==> src/rtl/cpu_mem_pkg.sv <==
// Shared types for the unified-memory port arbiter: FSM states, grant owner
// encoding and default bus widths.
package cpu_mem_pkg;

  localparam int DEF_ADDR_W = 32;
  localparam int DEF_DATA_W = 32;

  typedef enum logic [1:0] {
    IDLE  = 2'd0,
    GNT_I = 2'd1,
    GNT_D = 2'd2
  } arb_state_e;

  typedef enum logic {
    OWN_I = 1'b0,
    OWN_D = 1'b1
  } arb_owner_e;

  function automatic arb_owner_e state_owner(input arb_state_e s);
    return (s == GNT_D) ? OWN_D : OWN_I;
  endfunction

endpackage

==> src/rtl/mem_arb_timer.sv <==
// Clearable saturating cycle counter; o_expire flags the cycle whose
// increment would bring the count to TIMEOUT.
module mem_arb_timer #(
  parameter int TIMEOUT = 255
) (
  input  logic clk_i,
  input  logic rst_i,
  input  logic i_clr,
  input  logic i_en,
  output logic o_expire
);

  localparam int TW = $clog2(TIMEOUT + 1);
  localparam logic [TW-1:0] LAST = TW'(TIMEOUT - 1);
  localparam logic [TW-1:0] SAT  = TW'(TIMEOUT);

  logic [TW-1:0] r_cnt;

  always_ff @(posedge clk_i or posedge rst_i) begin
    if (rst_i)                        r_cnt <= '0;
    else if (i_clr)                   r_cnt <= '0;
    else if (i_en && (r_cnt != SAT))  r_cnt <= r_cnt + 1'b1;
  end

  assign o_expire = i_en & (r_cnt == LAST);

endmodule

==> src/rtl/mem_port_arbiter.sv <==
// Arbitrates fetch and load/store traffic onto one single-ported memory:
// data has priority, a streak guard bounds fetch starvation, timer aborts hangs.
module mem_port_arbiter
  import cpu_mem_pkg::*;
#(
  parameter int ADDR_W     = DEF_ADDR_W,
  parameter int DATA_W     = DEF_DATA_W,
  parameter int STREAK_MAX = 4,
  parameter int TIMEOUT    = 255
) (
  input  logic              clk_i,
  input  logic              rst_i,
  input  logic              if_req_i,
  input  logic [ADDR_W-1:0] if_addr_i,
  output logic              if_ack_o,
  output logic [DATA_W-1:0] if_rdata_o,
  output logic              if_stall_o,
  input  logic              d_req_i,
  input  logic              d_we_i,
  input  logic [ADDR_W-1:0] d_addr_i,
  input  logic [DATA_W-1:0] d_wdata_i,
  output logic              d_ack_o,
  output logic [DATA_W-1:0] d_rdata_o,
  output logic              d_stall_o,
  output logic              m_req_o,
  output logic              m_we_o,
  output logic [ADDR_W-1:0] m_addr_o,
  output logic [DATA_W-1:0] m_wdata_o,
  input  logic              m_ack_i,
  input  logic [DATA_W-1:0] m_rdata_i,
  output logic              err_o
);

  localparam int SW = $clog2(STREAK_MAX + 1);
  localparam logic [SW-1:0] STREAK_SAT = SW'(STREAK_MAX);

  arb_state_e    r_state;
  logic [SW-1:0] r_streak;

  logic w_i_elig, w_d_elig, w_pick_d, w_in_gnt, w_expire, w_done;

  // A requester in its own ack cycle is not eligible, so it cannot be re-granted
  // on the request it is just dropping.
  assign w_i_elig = if_req_i & ~if_ack_o;
  assign w_d_elig = d_req_i  & ~d_ack_o;
  assign w_pick_d = w_d_elig & ~((r_streak == STREAK_SAT) & w_i_elig);
  assign w_in_gnt = (r_state != IDLE);
  assign w_done   = w_in_gnt & (m_ack_i | w_expire);

  assign if_stall_o = if_req_i & ~if_ack_o;
  assign d_stall_o  = d_req_i  & ~d_ack_o;

  mem_arb_timer #(.TIMEOUT(TIMEOUT)) u_timer (
    .clk_i    (clk_i),
    .rst_i    (rst_i),
    .i_clr    (~w_in_gnt),
    .i_en     (w_in_gnt & ~m_ack_i),
    .o_expire (w_expire)
  );

  always_ff @(posedge clk_i or posedge rst_i) begin
    if (rst_i) begin
      r_state    <= IDLE;
      r_streak   <= '0;
      if_ack_o   <= 1'b0;
      if_rdata_o <= '0;
      d_ack_o    <= 1'b0;
      d_rdata_o  <= '0;
      m_req_o    <= 1'b0;
      m_we_o     <= 1'b0;
      m_addr_o   <= '0;
      m_wdata_o  <= '0;
      err_o      <= 1'b0;
    end else begin
      if_ack_o <= 1'b0;
      d_ack_o  <= 1'b0;
      case (r_state)
        IDLE: begin
          if (w_pick_d) begin
            r_state   <= GNT_D;
            m_req_o   <= 1'b1;
            m_we_o    <= d_we_i;
            m_addr_o  <= d_addr_i;
            m_wdata_o <= d_wdata_i;
            if (!if_req_i)                     r_streak <= '0;
            else if (r_streak != STREAK_SAT)   r_streak <= r_streak + 1'b1;
          end else if (w_i_elig) begin
            r_state   <= GNT_I;
            m_req_o   <= 1'b1;
            m_we_o    <= 1'b0;
            m_addr_o  <= if_addr_i;
            m_wdata_o <= '0;
            r_streak  <= '0;
          end
        end
        GNT_I, GNT_D: begin
          if (w_done) begin
            r_state <= IDLE;
            m_req_o <= 1'b0;
            if (!m_ack_i) err_o <= 1'b1;
            if (state_owner(r_state) == OWN_I) begin
              if_ack_o   <= 1'b1;
              if_rdata_o <= m_ack_i ? m_rdata_i : '0;
            end else begin
              d_ack_o <= 1'b1;
              // Aborts zero the load data; a completed store keeps the old value.
              if (!m_ack_i)     d_rdata_o <= '0;
              else if (!m_we_o) d_rdata_o <= m_rdata_i;
            end
          end
        end
        default: r_state <= IDLE;
      endcase
    end
  end

endmodule

==> config.mk <==
export PLATFORM = asap7
export DESIGN_NAME = mem_port_arbiter
export DESIGN_NICKNAME = d
export VERILOG_FILES = /design/src/rtl/cpu_mem_pkg.sv /design/src/rtl/mem_arb_timer.sv /design/src/rtl/mem_port_arbiter.sv
export SDC_FILE = /design/constraint.sdc
export NUM_CORES = 1
export LEC_CHECK = 0
export BUFFER_PORTS_ARGS = -buffer_cell BUFx2_ASAP7_75t_R
export CAP_MARGIN = 20
export CORE_UTILIZATION = 51
export CORNER = WC
export CTS_CLUSTER_DIAMETER = 5
export DETAILED_ROUTE_END_ITERATION = 10
export HOLD_SLACK_MARGIN = 5.0
export PLACE_DENSITY = 0.8
export SETUP_SLACK_MARGIN = 15.0
export SLEW_MARGIN = 20
export SYNTH_ARGS = -nofsm -noshare
export SYNTH_HDL_FRONTEND = slang
export SYNTH_SLANG_ARGS = --single-unit
==> constraint.sdc <==
# times in ps, capacitances in fF
create_clock -name clk_i -period 903 [get_ports clk_i]
set_input_delay 45.15 -clock clk_i [delete_from_list [all_inputs] [get_ports clk_i]]
set_output_delay 45.15 -clock clk_i [all_outputs]
set_load 2 [all_outputs]
==> asap7_excerpts/config.mk <==
# Excerpt of asap7/config.mk
# The design's config.mk overrides what is set with ?=.
export DONT_USE_CELLS          = *x1p*_ASAP7* *xp*_ASAP7*
export DONT_USE_CELLS          += SDF* ICG*
export IO_PLACER_H             ?= M4
export IO_PLACER_V             ?= M5
export MIN_ROUTING_LAYER       ?= M2
export MIN_CLK_ROUTING_LAYER   ?= M4
export MAX_ROUTING_LAYER       ?= M7
==> asap7_excerpts/tech.lef <==
# Excerpt of asap7/lef/asap7_tech_1x_201209.lef
LAYER M2
  TYPE ROUTING ;
  DIRECTION HORIZONTAL ;
  WIDTH 0.018 ;
  PITCH 0.045 0.036 ;
END M2
LAYER M3
  TYPE ROUTING ;
  DIRECTION VERTICAL ;
  PITCH 0.036 ;
  WIDTH 0.018 ;
END M3
LAYER M4
  TYPE ROUTING ;
  DIRECTION HORIZONTAL ;
  PITCH 0.048 ;
  WIDTH 0.024 ;
END M4
LAYER M5
  TYPE ROUTING ;
  DIRECTION VERTICAL ;
  PITCH 0.048 ;
  WIDTH 0.024 ;
END M5
LAYER M6
  TYPE ROUTING ;
  DIRECTION HORIZONTAL ;
  PITCH 0.064 ;
  WIDTH 0.032 ;
END M6
LAYER M7
  TYPE ROUTING ;
  DIRECTION VERTICAL ;
  PITCH 0.064 ;
  WIDTH 0.032 ;
  TYPE ROUTING ;
  DIRECTION VERTICAL ;
END M7
# Excerpt of asap7/lef/asap7sc7p5t_28_R_1x_220121a.lef
SITE asap7sc7p5t
  CLASS CORE ;
  SIZE 0.054 BY 0.270 ;
END asap7sc7p5t
==> asap7_excerpts/setRC.tcl <==
# Excerpt of asap7/setRC.tcl
# kohm/um and fF/um, for estimates until the routed wires are extracted.
set_layer_rc -layer M2 -resistance 4.62311E-02 -capacitance 1.84542E-01
set_layer_rc -layer M3 -resistance 3.63251E-02 -capacitance 1.53955E-01
set_layer_rc -layer M4 -resistance 2.03083E-02 -capacitance 1.89434E-01
set_layer_rc -layer M5 -resistance 1.93005E-02 -capacitance 1.71593E-01
set_layer_rc -layer M6 -resistance 1.18619E-02 -capacitance 1.76146E-01
set_layer_rc -layer M7 -resistance 1.25311E-02 -capacitance 1.47030E-01
set_wire_rc -signal -resistance 3.23151E-02 -capacitance 1.73323E-01
set_wire_rc -clock -resistance 5.13971E-02 -capacitance 1.44549E-01
==> asap7_excerpts/cells.lib <==
/* Excerpt of the cell library that the flow read, with its values unchanged. Cells: for some kinds
   of gate, the type with the most instances after synthesis of the first run. Some cells of the
   worst setup path after layout of the first run are included. Delay tables are given for some arcs
   of that path, cut to the rows and columns near its slews and loads. Where several tables fit an
   arc's edges, the slowest sets its delay; tables that set no delay on this path are left out. All
   files have the units and conditions of the first. Other cells, attributes and tables are omitted.
   */
/* asap7/lib/NLDM/asap7sc7p5t_AO_RVT_SS_nldm_211120.lib.gz */
library (asap7sc7p5t_AO_RVT_SS_nldm_211120) {
  delay_model : table_lookup;
  capacitive_load_unit (1,ff);
  leakage_power_unit : "1pW";
  time_unit : "1ps";
  voltage_unit : "1V";
  nom_temperature : 100;
  nom_voltage : 0.63;
  operating_conditions (PVT_0P63V_100C) {
    process : 1;
    temperature : 100;
    voltage : 0.63;
  }
  lu_table_template (delay_template_7x7_x1) {
    variable_1 : input_net_transition;
    variable_2 : total_output_net_capacitance;
  }
  cell (AO21x2_ASAP7_75t_R) {
    area : 0.10206;
    pin (Y) {
      direction : output;
      function : "(A1 * A2) + (B)";
      max_capacitance : 92.16;
      timing () {
        related_pin : "B";
        timing_sense : positive_unate;
        timing_type : combinational;
        when : "(!A1 * A2)";
        cell_rise (delay_template_7x7_x1) {
          index_1 ("80, 160");
          index_2 ("2.88, 5.76, 11.52");
          values ( \
            "49.0631, 58.7324, 77.4608", \
            "62.4705, 72.2913, 90.956" \
          );
        }
      }
    }
    pin (A1) {
      direction : input;
      capacitance : 0.514953;
    }
    pin (A2) {
      direction : input;
      capacitance : 0.529686;
    }
    pin (B) {
      direction : input;
      capacitance : 0.530288;
    }
  }
}
/* asap7/lib/NLDM/asap7sc7p5t_INVBUF_RVT_SS_nldm_220122.lib.gz */
library (asap7sc7p5t_INVBUF_RVT_SS_nldm_211120) {
  lu_table_template (delay_template_7x7_x1) {
    variable_1 : input_net_transition;
    variable_2 : total_output_net_capacitance;
  }
  cell (BUFx2_ASAP7_75t_R) {
    area : 0.0729;
    leakage_power () {
      value : 1885.9;
    }
    pin (Y) {
      direction : output;
      function : "A";
      max_capacitance : 92.16;
      timing () {
        related_pin : "A";
        timing_sense : positive_unate;
        timing_type : combinational;
        cell_rise (delay_template_7x7_x1) {
          index_1 ("20, 40, 80");
          index_2 ("1.44, 2.88, 5.76, 11.52, 23.04, 46.08, 92.16");
          values ( \
            "29.897, 35.1704, 44.8399, 63.53, 100.531, 174.337, 321.807", \
            "36.702, 41.9959, 51.6744, 70.2806, 107.291, 181.112, 328.579", \
            "46.8935, 52.3365, 62.1418, 80.8792, 117.768, 191.583, 339.081" \
          );
        }
      }
    }
    pin (A) {
      direction : input;
      capacitance : 0.5065;
    }
  }
  cell (INVx1_ASAP7_75t_R) {
    area : 0.04374;
    leakage_power () {
      value : 707.158;
    }
    pin (Y) {
      direction : output;
      function : "!A";
      max_capacitance : 46.08;
    }
    pin (A) {
      direction : input;
      capacitance : 0.578766;
    }
  }
}
/* asap7/lib/NLDM/asap7sc7p5t_OA_RVT_SS_nldm_211120.lib.gz */
library (asap7sc7p5t_OA_RVT_SS_nldm_211120) {
  lu_table_template (delay_template_7x7_x1) {
    variable_1 : input_net_transition;
    variable_2 : total_output_net_capacitance;
  }
  cell (OA222x2_ASAP7_75t_R) {
    area : 0.17496;
    pin (Y) {
      direction : output;
      function : "(A1 * B1 * C1) + (A1 * B1 * C2) + (A1 * B2 * C1) + (A1 * B2 * C2) + (A2 * B1 * C1) + (A2 * B1 * C2) + (A2 * B2 * C1) + (A2 * B2 * C2)";
      max_capacitance : 92.16;
      timing () {
        related_pin : "C1";
        timing_sense : positive_unate;
        timing_type : combinational;
        when : "(!A1 * A2 * !B1 * B2 * !C2)";
        cell_rise (delay_template_7x7_x1) {
          index_1 ("20, 40, 80");
          index_2 ("1.44, 2.88");
          values ( \
            "52.4867, 59.4883", \
            "56.4885, 63.4647", \
            "63.7303, 70.7954" \
          );
        }
      }
    }
    pin (A1) {
      direction : input;
      capacitance : 0.547698;
    }
    pin (A2) {
      direction : input;
      capacitance : 0.503609;
    }
    pin (B1) {
      direction : input;
      capacitance : 0.502966;
    }
    pin (B2) {
      direction : input;
      capacitance : 0.459645;
    }
    pin (C1) {
      direction : input;
      capacitance : 0.506426;
    }
    pin (C2) {
      direction : input;
      capacitance : 0.476348;
    }
  }
}
/* asap7/lib/NLDM/asap7sc7p5t_SEQ_RVT_SS_nldm_220123.lib */
library (asap7sc7p5t_SEQ_RVT_SS_nldm_220123) {
  cell (DFFASRHQNx1_ASAP7_75t_R) {
    area : 0.37908;
    leakage_power () {
      value : 4004.39;
    }
    pin (QN) {
      direction : output;
      function : "IQN";
      max_capacitance : 46.08;
    }
    pin (CLK) {
      direction : input;
      capacitance : 0.433982;
    }
    pin (D) {
      direction : input;
      capacitance : 0.527811;
    }
    pin (RESETN) {
      direction : input;
      capacitance : 0.704025;
    }
    pin (SETN) {
      direction : input;
      capacitance : 1.02641;
    }
    ff (IQN,IQNN) {
      clear : "!SETN";
      clocked_on : "CLK";
      next_state : "!D";
      preset : "!RESETN";
    }
  }
}
/* asap7/lib/NLDM/asap7sc7p5t_SIMPLE_RVT_SS_nldm_211120.lib.gz */
library (asap7sc7p5t_SIMPLE_RVT_SS_nldm_211120) {
  lu_table_template (delay_template_7x7_x1) {
    variable_1 : input_net_transition;
    variable_2 : total_output_net_capacitance;
  }
  cell (NAND2x1_ASAP7_75t_R) {
    area : 0.08748;
    pin (Y) {
      direction : output;
      function : "(!A) + (!B)";
      max_capacitance : 46.08;
      timing () {
        related_pin : "B";
        timing_sense : negative_unate;
        timing_type : combinational;
        cell_rise (delay_template_7x7_x1) {
          index_1 ("80, 160, 320");
          index_2 ("2.88, 5.76");
          values ( \
            "52.6255, 72.7843", \
            "71.5333, 99.1841", \
            "96.7436, 134.789" \
          );
        }
      }
    }
    pin (A) {
      direction : input;
      capacitance : 0.924899;
    }
    pin (B) {
      direction : input;
      capacitance : 0.924444;
    }
  }
  cell (OR2x2_ASAP7_75t_R) {
    area : 0.08748;
    pin (Y) {
      direction : output;
      function : "(A) + (B)";
      max_capacitance : 92.16;
      timing () {
        related_pin : "A";
        timing_sense : positive_unate;
        timing_type : combinational;
        cell_rise (delay_template_7x7_x1) {
          index_1 ("160, 320");
          index_2 ("5.76, 11.52, 23.04");
          values ( \
            "82.182, 100.862, 137.936", \
            "105.67, 124.515, 161.561" \
          );
        }
      }
    }
    pin (A) {
      direction : input;
      capacitance : 0.473034;
    }
    pin (B) {
      direction : input;
      capacitance : 0.486821;
    }
  }
}
Word level (Yosys, flattened, before mapping). Cells that the tools add are included.

Bits in registers: 146. Input port bits: 134. Output and inout bits: 135.

$add $sub $neg: 2. Equality and inequality tests: 11. Muxes and demuxes: 30. Bitwise operators: 13. Reduce and logical (&&, ||, !) cells: 13.

Operator list (number): $mux W32 (7); $mux W8 (2); $mux W1 (12); $mux W3 (4); $reduce_and A3 Y1 (4); $add A8 B1 Y8 const B (1); $eq A8 B8 Y1 const B (1); $ne A8 B8 Y1 const B (1); $and A1 B1 Y1 (7); $mux W2 (3); $ne A3 B3 Y1 const B (2); $reduce_bool A2 Y1 (3); $not A1 Y1 (5); $ne A2 B2 Y1 const B (2); $pmux W2 S2 (1); $reduce_and A2 Y1 (2); $reduce_and A4 Y1 (1); $add A3 B1 Y3 const B (1); $eq A3 B3 Y1 const B (1); $ne A3 B2 Y1 const B (1); $eq A2 B1 Y1 const B (1); $eq A2 B2 Y1 const B (1); $logic_not A2 Y1 (1); $ne A2 B1 Y1 const B (1); other kinds (4) (4).

Logic depth before layout (Yosys ltp). Gate-level depths: netlist of the first run.

Word-level depth: 7. Gate-level depth with buffers: 7. Mapped depth without buffers: 5.

Modules after synthesis. Synthesis of the first run repeated with hierarchy kept, for this count alone.

Cells, all modules: 674. Area total of the unflattened synthesis: 97.948 um^2.

By module, submodules not included: mem_port_arbiter (instances 1, cells an instance 628, area each 91.402 um^2, seq. area each 52.313 um^2); mem_arb_timer (instances 1, cells an instance 46, area each 6.546 um^2, seq. area each 3.033 um^2).

Least setup slack after synthesis of the first run. No wires, ideal clock.

Path kind: flip-flop to flip-flop. From: register u_timer.r_cnt[4]. To: register d_rdata_o[0]. Arrival: 425.1 ps. Slack: 467.0 ps. Cell stages (with the launch flop): 7. Path buffers: 2. Clock period less this slack: 436.0 ps. Cell sequence: DFFASRHQNx1 OR5x1 OR4x1 AO21x2 BUFx6f AO32x1 BUFx3.

Word-level cells in the longest chain between the ends: 5.

RTL lines: start, declared (RTL line mem_arb_timer.sv:17) `logic [TW-1:0] r_cnt;`; start signal, assigned (RTL line mem_arb_timer.sv:22) `else if (i_en && (r_cnt != SAT)) r_cnt <= r_cnt + 1'b1;`; $eq A8 B8 Y1 (RTL line mem_arb_timer.sv:25) `assign o_expire = i_en & (r_cnt == LAST);`; $and A1 B1 Y1 (RTL line mem_arb_timer.sv:25); $or A1 B1 Y1 (RTL line mem_port_arbiter.sv:48) `assign w_done = w_in_gnt & (m_ack_i | w_expire);`; $and A1 B1 Y1 (RTL line mem_port_arbiter.sv:48); $reduce_and A4 Y1 (no source line); end signal, assigned (RTL line mem_port_arbiter.sv:108) `else if (!m_we_o) d_rdata_o <= m_rdata_i;`; end, declared (RTL line mem_port_arbiter.sv:23) `output logic [DATA_W-1:0] d_rdata_o,`.

No other way between the ends. A chain may end at the register's enable or synchronous reset.

Worst setup path in the final report of the first run.
From: register r_state[0]. To: register m_addr_o[25].

Word-level cells in the longest chain between the ends: 2.

RTL lines: start, declared (RTL line mem_port_arbiter.sv:37) `arb_state_e r_state;`; start signal, assigned (RTL line mem_port_arbiter.sv:63) `r_state <= IDLE;`; start signal, assigned (RTL line mem_port_arbiter.sv:80) `r_state <= GNT_D;`; start signal, assigned (RTL line mem_port_arbiter.sv:88) `r_state <= GNT_I;`; $logic_not A2 Y1 (RTL line mem_port_arbiter.sv:77) `case (r_state)`; $reduce_and A2 Y1 (no source line); end signal, assigned (RTL line mem_port_arbiter.sv:83) `m_addr_o <= d_addr_i;`; end signal, assigned (RTL line mem_port_arbiter.sv:91) `m_addr_o <= if_addr_i;`; end, declared (RTL line mem_port_arbiter.sv:27) `output logic [ADDR_W-1:0] m_addr_o,`.

No other way between the ends.

Cells and area after synthesis of the first run, for the excerpt's cell types.
Instances and area: DFFASRHQNx1 (number 146, area 55.346 um^2); INVx1 (number 146, area 6.386 um^2); BUFx2 (number 103, area 7.509 um^2); OA222x2 (number 11, area 1.925 um^2); NAND2x1 (number 8, area 0.700 um^2); OR2x2 (number 4, area 0.350 um^2); AO21x2 (number 1, area 0.102 um^2); types not in the excerpt (24) (number 215, area 24.742 um^2); all cells (number 634, area 97.059 um^2).

Worst setup path after layout of the first run, arc by arc. With extracted wires. A load is pins plus wire; the timer also models wire resistance, so a delay can differ from the table's value at that load.

Path kind: flip-flop to flip-flop. Launch clock arrival: 121.2 ps.

Arcs: DFFASRHQNx1 (pins CLK -> QN, edge in and out rise -> fall, input wire delay 0.0 ps, input slew 22.2 ps, output load 4.84 fF, cell delay 124.0 ps, output arrival 245.3 ps); NAND2x1 (pins B -> Y, edge in and out fall -> rise, input wire delay 0.3 ps, input slew 82.3 ps, output load 5.05 fF, cell delay 68.3 ps, output arrival 313.8 ps); AO21x2 (pins B -> Y, edge in and out rise -> rise, input wire delay 0.6 ps, input slew 92.4 ps, output load 8.00 fF, cell delay 66.9 ps, output arrival 381.4 ps); BUFx2 (pins A -> Y, edge in and out rise -> rise, input wire delay 1.7 ps, input slew 68.0 ps, output load 29.09 fF, cell delay 129.1 ps, output arrival 512.2 ps); OR2x2 (pins A -> Y, edge in and out rise -> rise, input wire delay 10.0 ps, input slew 229.1 ps, output load 7.83 fF, cell delay 98.3 ps, output arrival 620.5 ps); OA222x2 (pins C1 -> Y, edge in and out rise -> rise, input wire delay 2.2 ps, input slew 67.6 ps, output load 0.93 fF, cell delay 59.0 ps, output arrival 681.6 ps); BUFx2 (pins A -> Y, edge in and out rise -> rise, input wire delay 0.1 ps, input slew 23.1 ps, output load 1.04 fF, cell delay 29.4 ps, output arrival 711.2 ps).

Arrival: 711.3 ps. Data required time: 991.5 ps. Slack: 280.2 ps.

==> flow_summary_export.csv, run 1 <==
group,metric,value,unit
floorplanning,die_width,15.8,um
logic_synthesis,synthDistinctLibCells,31,
global_routing,grtUsageTotal,0.125,
cts,cts_buffers,17,
global_routing,grt_pass1_vias,7867,
worst_setup_path,path_buf_inv,2,
worst_setup_path,path_common_cell,"BUFx2",
power_and_ir_drop,ir_drop,0.00198,V
routing,drt-wirelength-per-cell,2.24,um
worst_setup_path,start_kind,"flop",
layout,n_antenna_cell,0,
status,status,"completed",
timing,setup_viol,0,
placed_design,dpl_cell_area,115,um^2
placed_design,gp_congestion,0.558,
run,cap_violations,0,
timing,rsz0062_at_grt,"false",
layout,area_delta_synth_final,46.4,%
layout,design_area,142,um^2
worst_setup_path,worst_path_max_delay_cell,"BUFx2",
routing,drt-total-wl,2990,um
placed_design,port_buffers,268,
floorplanning,die_h,15.8,um
worst_setup_path,crit_path_cell_trace,"NAND2x1, AO21x2, BUFx2, OR2x2, OA222x2, BUFx2",
logic_synthesis,yosysWarnings,1,
cts,cts-root-buf,"BUFx4",
global_routing,grt_pass1_wl,3980,um
timing,min_period,623,ps
worst_setup_path,worstPathRequired,991,ps
timing,max_freq,1.61,GHz
worst_setup_path,endpoint_kind,"flop",
logic_synthesis,synth_seq_area_share,0.570,
timing,fin_ws,280,ps
routing,drtIter0Drc,237,
min_path,worstHoldPathType,"primary input to flop",
placed_design,dp_hpwl,1650,um
worst_setup_path,cpPeakStageDelay,129,ps
logic_synthesis,synth.avg_cell_area,0.153,um^2
timing,report.final.slew_viol_count,0,
cts,clk_transition_reported_paths,23,ps
placed_design,dp_slack,326,ps
cts,cts_buffer_depth,2,
routing,viasPerCell,6.84,
worst_setup_path,cp_max_fo,48,
global_routing,globalRouteOverflowTotal,0,
layout,nets,1358,
worst_setup_path,critPathKind,"flop to flop",
power_and_ir_drop,p_leak,1320,nW
logic_synthesis,ys_ff_latch,146,
worst_setup_path,crit_family,"simple AND/OR/NAND/NOR gates",
timing,hold_viol_final,0,
cts,cts_sinks,146,
floorplanning,initial_core_util,0.524,
routing,drt-pass1-iter-count,4,
power_and_ir_drop,powerDensity,5610,mW/mm^2
timing,tns,0,ps
cts,htreeDepth,4,
timing,skew,8.19,ps
timing,relSlewSlack,0.273,
logic_synthesis,syn-cell-area,97.1,um^2
floorplanning,core,185,um^2
routing,drc,0,
logic_synthesis,synth_cells,634,
layout,drive_gt1_frac,0.535,
floorplanning,die_area,249,um^2
cts,cts_tree,"built",
layout,nFillCells,725,
cts,clk_latency,123,ps
timing,period_share,0.690,
global_routing,grt_max_degree,61,
floorplanning,ios,269,
cts,cts_resized,0,
worst_setup_path,cp.arrival,711,ps
floorplanning,row_count,50,
routing,vias,9150,
routing,drtAntennaViolNets,0,
timing,tightest_slew,233,ps
-- through the flow --
stage               hold WS [ps]  total power [mW]  cells   util
floorplan                   65.0             0.565    779      -
detailed placement          82.2             0.596   1010  0.622
finish                      10.2             0.797   1337  0.767
CTS                        -38.6             0.770   1251  0.733
global placement            81.5             0.591   1010  0.622
global route                4.37             0.820   1337  0.767
-- layer usage --
metal	global-route usage	vias up	wire length, um
M4	0.0684	171	554
M6	0	0	0
M3	0.245	1117	1480
M1	-	3132	-
M5	0.0501	0	155
M2	0.257	4730	805
M7	0	-	0
-- Yosys cell counts --
cell	instances	area [um^2]
DFFASRHQNx1	146	55.3
INVx1	146	6.39
BUFx2	103	7.51
AO32x1	97	11.3
BUFx3	34	2.97
AO222x2	20	3.50
OA222x2	11	1.92
AND2x2	10	0.875
AO21x1	8	0.700
NAND2x1	8	0.700
NOR2x1	8	0.700
OA21x2	4	0.408
OAI21x1	4	0.467
OR2x2	4	0.350
AND3x1	3	0.262
BUFx6f	3	0.437
OA211x2	3	0.350
OR3x1	3	0.262
XNOR2x2	3	0.481
AND4x1	2	0.204
AND5x1	2	0.233
NOR3x1	2	0.321
OA31x2	2	0.437
AO21x2	1	0.102
OA22x2	1	0.146
OR4x1	1	0.102
OR4x2	1	0.117
OR5x1	1	0.117
OR5x2	1	0.131
TIEHIx1	1	0.0437
XOR2x2	1	0.160
-- power by group --
group / switching, mW / internal (mW) / leakage (nW) / total (mW)
registers: 0.0271 / 0.244 / 330 / 0.272
logic: 0.202 / 0.179 / 883 / 0.382
clock network: 0.0602 / 0.0833 / 104 / 0.144
total: 0.289 / 0.507 / 1320 / 0.797
-- sequential cells by signal, summed over array words and instances (netlist names) --
name	count
m_addr_o	32
m_req_o	1
err_o	1
d_ack_o	1
m_we_o	1
m_wdata_o	32
if_ack_o	1
d_rdata_o	32
r_state	2
r_streak	3
if_rdata_o	32
u_timer.r_cnt	8
-- cell type report --
type / count / area (um^2) / area share
multi-input cells: 201 / 24.4 / 0.172
inverters: 146 / 6.43 / 0.0453
clock buffers: 23 / 4.43 / 0.0312
flip-flops and latches: 146 / 55.3 / 0.390
repair buffers: 566 / 41.4 / 0.291
tie cells: 146 / 6.39 / 0.0449
well taps: 100 / 2.92 / 0.0205
clock inverters: 9 / 0.816 / 0.00575
-- path summary, 6_finish.rpt --
kind | startpoint | endpoint | slack (ps) | cells past startpoint
setup reg to reg | r_state[0] | m_addr_o[25] | 280 | 6
hold reg to reg | err_o | err_o | 82 | 1
max in group asynchronous | rst_i | u_timer.r_cnt[1] | 640 | 5
min in group asynchronous | rst_i | if_rdata_o[15] | 35 | 4
setup / recovery | r_state[0] | m_addr_o[25] | 280 | 6
hold / removal | d_wdata_i[4] | m_wdata_o[4] | 10 | 4
-- kinds of logic (layout without fill, tap and decap cells) --
logic type,count (synthesis),in the layout,share of synthesized area
buf+inv,286,744,0.178
compound gates,151,151,0.199
flops,146,146,0.570
simple gates,46,46,0.0451
other cells,1,146,0.000451
xor+xnor,4,4,0.00661
-- cell usage in the layout (no fill, tap or decap), types with 3 or more instances in the layout --
| cell | Yosys | layout |
|---|---|---|
| TIEHIx1 | 1 | 146 |
| OR3x1 | 3 | 3 |
| BUFx3 | 34 | 3 |
| AO32x1 | 97 | 97 |
| OR2x2 | 4 | 4 |
| NOR2x1 | 8 | 8 |
| DFFASRHQNx1 | 146 | 146 |
| BUFx10 | 0 | 20 |
| OA222x2 | 11 | 11 |
| AND2x2 | 10 | 10 |
| AO222x2 | 20 | 20 |
| INVx1 | 146 | 145 |
| BUFx2 | 103 | 563 |
| AND3x1 | 3 | 3 |
| OA211x2 | 3 | 3 |
| AO21x1 | 8 | 7 |
| XNOR2x2 | 3 | 3 |
| NAND2x1 | 8 | 8 |
| INVx3 | 0 | 3 |
| OAI21x1 | 4 | 4 |
| OA21x2 | 4 | 4 |
| INVx4 | 0 | 4 |
-- worst register-to-register path, stage by stage (launching register included) --
cell and delay [ps]:
DFFASRHQNx1 124, NAND2x1 69, AO21x2 68, BUFx2 131, OR2x2 108, OA222x2 61, BUFx2 30
-- what timing repair did --
action / in CTS / in global routing
setup buffers: 0 / 0
endpoints found under the hold margin: 188 / 122
hold buffers: 209 / 84
Note: power is estimated with default switching activity, not from simulation.
==> inputs of run 2 (changes only) <==
- ABC_AREA: not set -> 1
- CORE_UTILIZATION: 51 -> 48
- PLACE_DENSITY: 0.8 -> 0.78
- clock period: 903 -> 560 ps (I/O delays scaled with it)
==> run 2 against run 1 <==
Clock skew is 0.46 ps higher. Maximum frequency up 15%. Sequential power grew 72%. Highest routed layer unchanged. Via count increased by 17%. Cell area increased by 21%. Clock power rose by 57%. Cell count is 28% higher. Die area is 17% higher.
==> flow_summary_export.csv, run 2 <==
group,metric,value,unit
status,status,"completed",
global_routing,globalRouteOverflowTotal,0,
logic_synthesis,async_reset_ff_frac,1.00,
worst_setup_path,cpPeakStageDelay,118,ps
layout,final_cell_mix,"674 x BUFx2, 247 x INVx1, 146 x DFFASRHQNx1, 146 x TIEHIx1, 110 x OAI21x1",
floorplanning,die_width,17.1,um
layout,regArea,55.3,um^2
run,cap_violations,0,
cts,cts_buffers,17,
logic_synthesis,synth.avg_cell_area,0.139,um^2
min_path,worstHoldPathType,"primary input to flop",
routing,drtIter0Drc,213,
worst_setup_path,worst_path_max_delay_cell,"DFFASRHQNx1",
floorplanning,die_h,17.1,um
cts,post-cts-setup-buffers,0,
layout,nFillCells,888,
timing,tightest_slew,205,ps
routing,drt-total-wl,3390,um
timing,max_freq,1.84,GHz
placed_design,gp_congestion,0.567,
power_and_ir_drop,ir_drop,0.00355,V
floorplanning,row_count,55,
placed_design,dp_hpwl,1880,um
layout,fin_util,0.770,
floorplanning,initial_core_util,0.490,
global_routing,grt-busiest-layer,"M2",
global_routing,m4_usage,0.0433,
global_routing,use_m2,0.259,
layout,area_delta_synth_final,57.3,%
cts,htreeDepth,4,
worst_setup_path,start_kind,"flop",
power_and_ir_drop,powerDensity,8040,mW/mm^2
global_routing,grt_pass1_wl,4600,um
floorplanning,die_area,292,um^2
power_and_ir_drop,p_leak,1730,nW
cts,cts_buffer_depth,2,
timing,report.final.slew_viol_count,0,
layout,drive_gt1_frac,0.482,
timing,setup_viol,0,
worst_setup_path,worstPathRequired,651,ps
placed_design,port_buffers,268,
timing,period_share,0.968,
layout,n_antenna_cell,0,
logic_synthesis,synthTopCellsByArea,"DFFASRHQNx1 51%, OAI21x1 12%, INVx1 10%",
logic_synthesis,synthDistinctLibCells,29,
logic_synthesis,synth_common_cells,"249 x INVx1, 146 x DFFASRHQNx1, 110 x OAI21x1, 65 x OAI22x1, 35 x AND2x2",
logic_synthesis,synth_seq_area_share,0.507,
logic_synthesis,synth_cells,785,
cts,clk_latency,124,ps
worst_setup_path,crit_path_cell_trace,"NAND2x2, AOI21x1, BUFx8, OAI21x1, BUFx2, OAI22x1, BUFx2",
power_and_ir_drop,p_sw_frac,0.413,
power_and_ir_drop,power_frac_clock,0.164,
logic_synthesis,synth_most_common_cell,"INVx1",
timing,relSlewSlack,0.360,
power_and_ir_drop,pwr-share-seq,0.339,
cts,cts_sinks,146,
logic_synthesis,yosys.area.top_type,"DFFASRHQNx1",
power_and_ir_drop,p_int,0.809,mW
power_and_ir_drop,p_comb_frac,0.497,
logic_synthesis,syn-cell-area,109,um^2
logic_synthesis,yosysTopAreaCellShare,0.507,
global_routing,grt_pass1_vias,9406,
floorplanning,core,223,um^2
placed_design,dp_slack,97.4,ps
routing,drt-pass1-iter-count,6,
routing,viasPerCell,6.25,
floorplanning,ios,269,
global_routing,grt_max_degree,101,
cts,cts-root-buf,"BUFx4",
power_and_ir_drop,p_switching,0.570,mW
global_routing,grtUsagem3,0.259,
logic_synthesis,synth_flop_cell,"DFFASRHQNx1",
worst_setup_path,critPathKind,"flop to flop",
global_routing,grtUsageTotal,0.123,
layout,final_common_cell,"BUFx2",
logic_synthesis,yosysWarnings,1,
timing,fin_ws,17.9,ps
layout,multiInputGateArea,38.8,um^2
cts,clk_transition_reported_paths,26,ps
worst_setup_path,cp.arrival,634,ps
routing,vias,10700,
routing,drt-wirelength-per-cell,1.98,um
timing,skew,8.65,ps
timing,hold_viol_final,0,
placed_design,dpl.cell_count,1278,
worst_setup_path,endpoint_kind,"flop",
timing,tns,0,ps
logic_synthesis,ys_ff_latch,146,
routing,drtAntennaViolNets,0,
worst_setup_path,cp_max_fo,52,
layout,nets,1724,
cts,cts_tree,"built",
worst_setup_path,path_common_cell,"BUFx2",
layout,fin_cells,1713,
power_and_ir_drop,p_total,1.38,mW
routing,drc,0,
timing,min_period,542,ps
timing,rsz0062_at_grt,"false",
-- run 2: area by class of cell --
class,count,share of cell area
clock buffers,18,0.0206
clock inverters,14,0.0133
inverters,253,0.0653
multi-input cells,341,0.226
flip-flops and latches,146,0.322
well taps,110,0.0187
tie cells,146,0.0372
repair buffers,685,0.297
-- run 2: final timing paths --
check | from | end | slack, ps | cells after the start
setup / recovery | r_state[0] | m_addr_o[1] | 18 | 7
hold / removal | m_rdata_i[7] | if_rdata_o[7] | 7 | 6
setup reg to reg | r_state[0] | m_addr_o[1] | 18 | 7
hold reg to reg | if_rdata_o[21] | if_rdata_o[21] | 82 | 1
max in group asynchronous | rst_i | m_addr_o[31] | 422 | 7
min in group asynchronous | rst_i | d_rdata_o[8] | 22 | 6
-- run 2: power groups by stage --
stage	Combinational [mW]	Clock (mW)	Sequential, mW
floorplan	0.399	0	0.456
global placement	0.544	0	0.466
detailed placement	0.551	0	0.469
CTS	0.653	0.226	0.464
global route	0.715	0.233	0.474
finish	0.686	0.226	0.468
-- run 2: critical path: cells and delay by family, from the launching register on --
kind | cells | cell delay, ps
AO/OA/AOI/OAI | 3 | 135
AND/OR/NAND/NOR | 1 | 45
flip-flops | 1 | 118
buffers and inverters | 3 | 186
-- run 2: timing repair --
action	4_1_cts	5_1_grt
hold buffers	265	136
endpoints found under the setup margin	0	6
hold endpoints to repair	241	157
gates resized for setup	0	1
-- run 2: stage by stage --
| step | instance area (um^2) | hold slack, ps |
|---|---|---|
| finish | 172 | 7.38 |
| floorplan | 116 | 32.5 |
| global route | 172 | 5.05 |
| detailed placement | 136 | 60.3 |
| CTS | 161 | -51.1 |
| global placement | 136 | 60.0 |
-- run 2: kinds of logic (layout without fill, tap and decap cells) --
| kind of cell | Yosys count | in the layout | share of synthesized area |
|---|---|---|---|
| AO/OA/AOI/OAI | 196 | 196 | 0.228 |
| AND/OR/NAND/NOR | 143 | 143 | 0.125 |
| other | 1 | 146 | 0.000401 |
| XOR/XNOR | 2 | 2 | 0.00294 |
| buffers and inverters | 297 | 970 | 0.137 |
| flip-flops | 146 | 146 | 0.507 |
-- run 2: layer usage --
| layer | wire length, um | share of wire |
|---|---|---|
| M6 | 0 | 0 |
| M5 | 158 | 0.047 |
| M7 | 0 | 0 |
| M4 | 476 | 0.14 |
| M2 | 963 | 0.28 |
| M3 | 1790 | 0.53 |
==> inputs of run 3 (changes only) <==
- MAX_ROUTING_LAYER: not set -> M5
- PLACE_DENSITY: 0.78 -> not set
- PLACE_DENSITY_LB_ADDON: not set -> 0.1
- clock period: 560 -> 475 ps (I/O delays scaled with it)
==> run 3 against run 2 <==
Cell area up 1.5%. Worst hold slack worse by 2.9 ps. Die area unchanged. Sequential power up 17%. Sequential cell count unchanged. Critical endpoint is now m_addr_o[17]. Largest cell class unchanged.
==> flow_summary_export.csv, run 3 (same netlist as run 2, synthesis figures left out) <==
group,metric,value,unit
power_and_ir_drop,pwr-share-seq,0.344,
routing,drt-wirelength-per-cell,1.82,um
global_routing,globalRouteOverflowTotal,0,
floorplanning,die_width,17.1,um
cts,clk_transition_reported_paths,23,ps
global_routing,grt_pass1_vias,9117,
routing,drtAntennaViolNets,0,
worst_setup_path,worst_path_max_delay_cell,"DFFASRHQNx1",
power_and_ir_drop,power_frac_clock,0.172,
global_routing,grt_pass1_wl,4390,um
routing,vias,10700,
power_and_ir_drop,ir_drop,0.00366,V
timing,min_period,454,ps
timing,setup_viol,0,
layout,design_area,174,um^2
routing,drtIter0Drc,239,
power_and_ir_drop,p_total,1.60,mW
global_routing,grt_max_degree,86,
timing,hold_viol_final,0,
timing,period_share,0.957,
layout,n_antenna_cell,0,
floorplanning,die_area,292,um^2
layout,regArea,55.3,um^2
placed_design,dpl.cell_count,1284,
timing,skew,9.18,ps
floorplanning,ios,269,
layout,nFillCells,1011,
timing,tightest_slew,230,ps
power_and_ir_drop,p_switching,0.641,mW
layout,final_cell_mix,"710 x BUFx2, 246 x INVx1, 146 x DFFASRHQNx1, 146 x TIEHIx1, 110 x OAI21x1",
timing,report.final.slew_viol_count,0,
floorplanning,row_count,55,
layout,drive_gt1_frac,0.495,
worst_setup_path,critPathKind,"flop to flop",
power_and_ir_drop,powerDensity,9160,mW/mm^2
routing,drt-pass1-iter-count,4,
min_path,min_path_cells,5,
run,cap_violations,0,
worst_setup_path,endpoint_kind,"flop",
worst_setup_path,crit_path_cell_trace,"NAND2x1, NOR2x1, AOI21x1, BUFx6f, OAI21x1, BUFx2, OAI22x1",
status,status,"completed",
floorplanning,initial_core_util,0.490,
placed_design,port_buffers,268,
timing,relSlewSlack,0.280,
worst_setup_path,cp.arrival,536,ps
cts,clk_latency,124,ps
timing,rsz0062_at_grt,"false",
layout,area_delta_synth_final,59.6,%
global_routing,grtUsageTotal,0.152,
power_and_ir_drop,p_sw_frac,0.401,
layout,multiInputGateArea,38.8,um^2
worst_setup_path,cp_max_fo,38,
layout,fin_util,0.782,
cts,cts_tree,"built",
cts,cts_buffer_depth,2,
worst_setup_path,start_kind,"flop",
timing,tns,0,ps
power_and_ir_drop,p_int,0.954,mW
placed_design,gp_congestion,0.596,
cts,cts-root-buf,"BUFx4",
routing,viasPerCell,6.08,
placed_design,dpl_cell_area,137,um^2
worst_setup_path,worst_r2r_path_depth,7,
layout,fin_cells,1754,
placed_design,dp_hpwl,1840,um
worst_setup_path,cpPeakStageDelay,107,ps
cts,cts_buffers,17,
floorplanning,die_h,17.1,um
cts,cts_sinks,146,
min_path,worstHoldPathType,"primary input to flop",
power_and_ir_drop,p_leak,1780,nW
routing,drc,0,
routing,drt-total-wl,3190,um
timing,max_freq,2.20,GHz
power_and_ir_drop,p_comb_frac,0.484,
layout,nets,1766,
layout,final_common_cell,"BUFx2",
floorplanning,core,223,um^2
worst_setup_path,worstPathRequired,557,ps
cts,htreeDepth,4,
[run 3: cell types whose count changed in the layout (fill, tap and decap cells not counted), sizes merged]
cell     previous run  this run
INV               263       260
CKINVDC             4         1
BUF               703       750
[run 3: area by class of cell]
class                   instances  area share
clock buffers                  23      0.0256
inverters                     253      0.0644
well taps                     110      0.0184
multi-input cells             341       0.223
flip-flops and latches        146       0.317
clock inverters                 8     0.00560
repair buffers                727       0.309
tie cells                     146      0.0366
[run 3: power groups by stage]
stage | clock network, mW | registers, mW | logic [mW]
2_1_floorplan | 0 | 0.538 | 0.470
5_1_grt | 0.286 | 0.557 | 0.809
6_report | 0.275 | 0.549 | 0.773
3_3_place_gp | 0 | 0.549 | 0.651
4_1_cts | 0.277 | 0.545 | 0.735
3_5_place_dp | 0 | 0.550 | 0.655
[run 3: layer usage]
layer	GRT usage	vias up	routed length (um)
M7	-	-	0
M3	0.238	831	1640
M2	0.254	5690	1010
M5	0.0423	0	157
M4	0.0378	162	386
M6	-	0	0
M1	-	3985	-
[run 3: final timing paths]
kind,start,slack (ps),to
worst max-delay path,r_streak[0],21,m_addr_o[17]
worst min-delay path,m_ack_i,4,d_ack_o
worst max register to register,r_streak[0],21,m_addr_o[17]
worst min register to register,if_rdata_o[9],81,if_rdata_o[9]
max in group asynchronous,rst_i,278,m_wdata_o[27]
min in group asynchronous,rst_i,23,m_wdata_o[12]
[run 3: timing repair]
item                                    CTS  global route
hold buffers                            266           171
hold endpoints to repair                226           160
resized for setup                         0             7
setup buffers                             0             2
endpoints found under the setup margin    0            31
[run 3: worst max-delay path, delay by kind of cell (launching register included)]
family / cells / cell delay, ps
simple gates: 2 / 72
compound gates: 3 / 113
flops: 1 / 107
buf+inv: 2 / 107
[run 3: stage by stage]
step	setup slack [ps]	hold WS, ps
after floorplan	76.2	28.3
after global placement	54.9	55.6
after detailed placement	54.1	56.1
after CTS	24.1	-53.8
after global routing	12.7	5.48
final	20.7	4.50
